[src/rtl/bias_accum_relu.sv]
// bias_accum_relu: per-lane partial-sum accumulator with bias add, optional ReLU and output saturation
module bias_accum_relu #(
  parameter int N_adder_tree = 16,
  parameter int IN_W = 18,
  parameter int ACC_W = 24,
  parameter int OUT_W = 18
) (
  input  logic                         clk,
  input  logic                         rst_n,
  input  logic [N_adder_tree*18-1:0]   bias,
  input  logic                         relu_en,
  input  logic                         in_valid,
  output logic                         in_ready,
  input  logic                         in_last,
  input  logic [N_adder_tree*IN_W-1:0] psum,
  output logic                         out_valid,
  input  logic                         out_ready,
  output logic [N_adder_tree*OUT_W-1:0] out_data,
  output logic                         acc_ovf,
  output logic                         out_sat
);
  localparam int BW = 18;
  localparam int N = N_adder_tree;
  localparam logic [ACC_W-1:0] ACC_MAX = {1'b0, {(ACC_W-1){1'b1}}};
  localparam logic [ACC_W-1:0] ACC_MIN = {1'b1, {(ACC_W-1){1'b0}}};
  localparam logic [OUT_W-1:0] OUT_MAX = {1'b0, {(OUT_W-1){1'b1}}};
  localparam logic [OUT_W-1:0] OUT_MIN = {1'b1, {(OUT_W-1){1'b0}}};
  typedef enum logic [1:0] {ACC, BIAS, HOLD} state_t;
  state_t state, state_nx;
  logic alive, first, beat, hs, relu_q;
  logic [ACC_W-1:0] acc [N];
  logic [ACC_W-1:0] acc_nx [N];
  logic [ACC_W:0] sum [N];
  logic [ACC_W-1:0] relu_v [N];
  logic [N-1:0] lane_ovf, lane_clip;
  logic [N*OUT_W-1:0] out_nx;
  assign beat = in_valid && in_ready;
  assign hs = out_valid && out_ready;
  // state register
  always_ff @(posedge clk or negedge rst_n)
    if (!rst_n) state <= ACC;
    else state <= state_nx;
  // next-state: collect beats, one bias cycle, then hold until the result is taken
  always_comb begin
    state_nx = state;
    case (state)
      ACC:     if (beat && in_last) state_nx = BIAS;
      BIAS:    state_nx = HOLD;
      HOLD:    if (hs) state_nx = ACC;
      default: state_nx = ACC;
    endcase
  end
  // output decode: input side open only while accumulating and out of reset
  always_comb in_ready = alive && state == ACC;
  // keeps in_ready low until the first edge after reset release
  always_ff @(posedge clk or negedge rst_n)
    if (!rst_n) alive <= 1'b0;
    else alive <= 1'b1;
  // per-lane saturating add of psum (ACC) or bias (BIAS), plus ReLU/clip of the finished sum
  always_comb begin
    lane_ovf = '0;
    lane_clip = '0;
    out_nx = '0;
    for (int i = 0; i < N; i++) begin
      sum[i] = ((state == ACC && first) ? '0 : {acc[i][ACC_W-1], acc[i]})
             + ((state == BIAS) ? {{(ACC_W+1-BW){bias[BW*i+BW-1]}}, bias[BW*i +: BW]}
                                : {{(ACC_W+1-IN_W){psum[IN_W*i+IN_W-1]}}, psum[IN_W*i +: IN_W]});
      lane_ovf[i] = sum[i][ACC_W] ^ sum[i][ACC_W-1];
      acc_nx[i] = lane_ovf[i] ? (sum[i][ACC_W] ? ACC_MIN : ACC_MAX) : sum[i][ACC_W-1:0];
      relu_v[i] = (relu_q && acc[i][ACC_W-1]) ? '0 : acc[i];
      lane_clip[i] = !(&relu_v[i][ACC_W-1:OUT_W-1] || ~|relu_v[i][ACC_W-1:OUT_W-1]);
      out_nx[OUT_W*i +: OUT_W] = lane_clip[i] ? (relu_v[i][ACC_W-1] ? OUT_MIN : OUT_MAX)
                                              : relu_v[i][OUT_W-1:0];
    end
  end
  // accumulators, group-start flag, sticky overflow and the ReLU mode captured with the bias
  always_ff @(posedge clk or negedge rst_n)
    if (!rst_n) begin
      acc <= '{default: '0};
      first <= 1'b1;
      acc_ovf <= 1'b0;
      relu_q <= 1'b0;
    end else if (beat) begin
      acc <= acc_nx;
      first <= 1'b0;
      acc_ovf <= (acc_ovf && !first) || |lane_ovf;
    end else if (state == BIAS) begin
      acc <= acc_nx;
      acc_ovf <= acc_ovf || |lane_ovf;
      relu_q <= relu_en;
    end else if (hs) first <= 1'b1;
  // result register: loaded once on the first HOLD cycle, held until handshake
  always_ff @(posedge clk or negedge rst_n)
    if (!rst_n) begin
      out_valid <= 1'b0;
      out_data <= '0;
      out_sat <= 1'b0;
    end else if (state == HOLD && !out_valid) begin
      out_valid <= 1'b1;
      out_data <= out_nx;
      out_sat <= |lane_clip;
    end else if (hs) out_valid <= 1'b0;
endmodule
[config.mk]
export PLATFORM = ihp-sg13g2
export DESIGN_NAME = bias_accum_relu
export DESIGN_NICKNAME = d
export VERILOG_FILES = /design/src/rtl/bias_accum_relu.sv
export SDC_FILE = /design/constraint.sdc
export NUM_CORES = 2
export LEC_CHECK = 0
export BUFFER_PORTS_ARGS = -buffer_cell sg13g2_buf_2
export CORE_AREA = 18 18 449 624
export CTS_BUF_LIST = sg13g2_buf_4
export DETAILED_ROUTE_END_ITERATION = 10
export DIE_AREA = 0 0 467 642
export MAX_ROUTING_LAYER = Metal4
export PLACE_DENSITY = 0.74
export SYNTH_ARGS = -nofsm -noshare
export SYNTH_HDL_FRONTEND = slang
export SYNTH_SLANG_ARGS = --single-unit
[constraint.sdc]
create_clock -name clk -period 2.7 [get_ports clk]
set_input_delay 0.27 -clock clk [delete_from_list [all_inputs] [get_ports clk]]
set_output_delay 0.27 -clock clk [all_outputs]
set_load 0.01 [all_outputs]
==> results.tsv <==
metric	value	unit
clkPwrFrac	7.9	%
syn_inst	9166	
hpwl	291000	microns
avgSynthCellArea	12.7	sq um
crit_arrival	3.90	ns
drv_fanout	1	
antenna_found_initial	6	
setup_violations	385	
grt_start_max_net_pins	17	
clock_latency	0.69	ns
syn_to_final_growth	25.5	%
ys_ff_latch	680	
dr.pass1.iters	5	
synth_ff_type	dfrbpq_1	
die_x	467	microns
clk_pin_slew	0.06	ns
slew_headroom	68.9	%
crit_required	3.26	ns
cts.path.max_buffers	4	
crit_top_cell	buf_1	
final_max_slew_viol_count	0	
sw_frac_of_total	41.6	%
yosys_warnings	1	
ir_worst_vdd	20.8	mV
skew	0.0316	ns
criticalPathCategory	flop to flop	
grtUsagemetal3	22.0	%
final_hold_viol_count	0	
io_pins	874	
tightest_slew	0.781	ns
internal_power	41500	uW
place_ws	-0.646	ns
nNetsFinal	12400	
ant_nets	0	
dieArea	300000	sq um
cp_max_fo	4	
netlist_area	116000	sq um
cts_buffers	173	
fmaxAchievable	300	MHz
num_rows	160	
cts.sinks	680	
crit_path_end_kind	flop	
syn_nets	9748	
power_frac_seq	33.6	%
min_path_type	primary input to flop	
start_util	44.6	%
cts_tree	built	
nFillCells	14300	
p_per_area	488	nW/um^2
synthTopCellsByCount	o21ai_1, nand2_1, a21oi_1	
synthTopCellsByArea	dfrbpq_1, o21ai_1, a21oi_1, nand2_1, buf_1	
period_share	124	%
critPathLaunchType	flop	
grt_pass1_vias	71700	
switchingPower	29600	uW
wl_per_cell	31.2	microns
p_comb_share	58.5	%
rsz0062_at_grt	true	
yosysUniqueCellTypes	44	
core_region_area	260000	sq um
netlist.area_leader.share	28.7	%
metal2_usage	37.9	%
h-tree-depth	5	
critPathSlowestCell	o21ai_1	
grt_pass1_wl	537000	microns
worst_slack	-0.639	ns
status	finished with violations	
cts-root-buf	buf_4	
fin_util	56.0	%
drt-total-wl	373000	microns
drive_gt1_share	18.8	%
drc	0	
p_leak	8.20	uW
violations	fanout limit, setup timing	
io_buffer_count	873	
num_vias	79000	
hold_ws	0.120	ns
drt-initial-drc-count	7617	
avgViaCountPerCell	6.62	
use_metal4	2.06	%
synth_top_cell_by_area	dfrbpq_1	
n_tap_cell	0	
dpl_cell_area	129000	sq um
grt-ovfl-total	0	
cpPeakStageDelay	0.31	ns
drv_cap	0	
post-route-min-period	3.34	ns
synth.most_common_cell	o21ai_1	
grt-busiest-layer	Metal2	
fin_area	146000	sq um
globalRouteTotalUtil	20.7	%
die_y	642	microns
yosysSeqAreaShare	28.7	%
place.gp.congestion	0.758	
## registers in the layout, summed over array words and instances, names as in the netlist
| name | cells |
|---|---|
| out_valid | 1 |
| alive | 1 |
| state | 2 |
| acc | 384 |
| first | 1 |
| out_data | 288 |
| acc_ovf | 1 |
| out_sat | 1 |
| relu_q | 1 |
## cells by family after synthesis
logic type / Yosys count / share of synthesized area [%]
AOI/OAI and AO/OA: 2818 / 24.1
other: 1 / 0.00624
and+or+nand+nor: 3114 / 22.8
DFF: 680 / 28.7
buffers and inverters: 1801 / 14.3
xor gates and xnor gates: 527 / 6.58
muxes: 225 / 3.51
## power by group through the flow
| stage | Combinational [uW] | Clock, uW | Sequential [uW] |
|---|---|---|---|
| 4_1_cts | 39100 | 5550 | 23800 |
| 3_3_place_gp | 35400 | 0 | 23800 |
| 2_1_floorplan | 27200 | 0 | 21800 |
| 5_1_grt | 45200 | 6030 | 24300 |
| 3_5_place_dp | 36500 | 0 | 23900 |
| 6_report | 41600 | 5620 | 23900 |
## worst paths after layout
| path | startpoint | end | slack (ns) | depth (start not counted) |
|---|---|---|---|---|
| max in group asynchronous | rst_n | out_data[135] | 1.76 | 5 |
| max reg2reg | state[0] | acc[101] | -0.64 | 35 |
| min in group asynchronous | rst_n | acc[322] | 0.21 | 2 |
| max | state[0] | acc[101] | -0.64 | 35 |
| min reg2reg | out_data[279] | out_data[279] | 0.28 | 2 |
| min | psum[24] | acc[342] | 0.12 | 8 |
## through the flow
| stage | instances | total power (uW) | setup TNS, ns |
|---|---|---|---|
| floorplan | 9166 | 49000 | 0 |
| global placement | 10900 | 59200 | -51.77 |
| detailed placement | 10900 | 60400 | -93.09 |
| CTS | 11700 | 68500 | -52.24 |
| global route | 11900 | 75500 | -191.49 |
| finish | 11900 | 71200 | -114.62 |
## critical path, delay by kind of cell (launching register included)
| family | cells | cell delay, ns |
|---|---|---|
| AOI/OAI and AO/OA | 4 | 0.66 |
| DFF | 1 | 0.23 |
| xor gates and xnor gates | 1 | 0.15 |
| buffers and inverters | 28 | 2.02 |
| and+or+nand+nor | 2 | 0.14 |
## routing by layer
metal / share of wire, % / wire length, microns / vias to the layer above
Metal1: - / - / 36900
Metal2: 48 / 177000 / 36200
Metal3: 41 / 152000 / 5816
Metal4: 12 / 44000 / 0
Metal5: 0 / 0 / -
## final cells by class
type / instances / area, sq um / share of cell area (%)
multi-input cells: 6684 / 67900 / 46.6
clock inverters: 76 / 552 / 0.378
tie cells: 1 / 7.26 / 0.00498
flip-flops and latches: 680 / 33300 / 22.8
diodes: 4 / 21.8 / 0.0149
repair buffers: 3871 / 39000 / 26.7
inverters: 443 / 2450 / 1.68
clock buffers: 177 / 2570 / 1.76
## cells in the final DEF (no fill, tap or decap), types with 105 or more instances in the layout
| cell type | Yosys | final |
|---|---|---|
| buf_8 | 119 | 213 |
| buf_4 | 169 | 260 |
| nor3_1 | 205 | 170 |
| a221oi_1 | 161 | 161 |
| nand2_1 | 1096 | 1043 |
| o21ai_1 | 1160 | 1160 |
| dlygate4sd3_1 | 0 | 195 |
| and2_1 | 183 | 181 |
| dfrbpq_1 | 680 | 677 |
| inv_1 | 439 | 471 |
| buf_1 | 800 | 2123 |
| nand3_1 | 227 | 227 |
| xnor2_1 | 386 | 386 |
| nor2_1 | 644 | 601 |
| mux2_1 | 225 | 185 |
| xor2_1 | 141 | 141 |
| or2_1 | 106 | 105 |
| a21oi_2 | 47 | 174 |
| nand2b_1 | 154 | 153 |
| a21o_1 | 174 | 171 |
| a22oi_1 | 387 | 387 |
| a21oi_1 | 888 | 761 |
| buf_2 | 251 | 1181 |
## timing repair
| item | CTS | global route |
|---|---|---|
| gates resized for setup | 491 | 325 |
| hold endpoints to repair | 78 | 41 |
| hold buffers | 139 | 56 |
| endpoints found under the setup margin | 385 | 385 |
| setup buffers | 504 | 225 |
| pin swaps | 365 | 412 |
No activity file was read; power rests on OpenSTA's default activity.
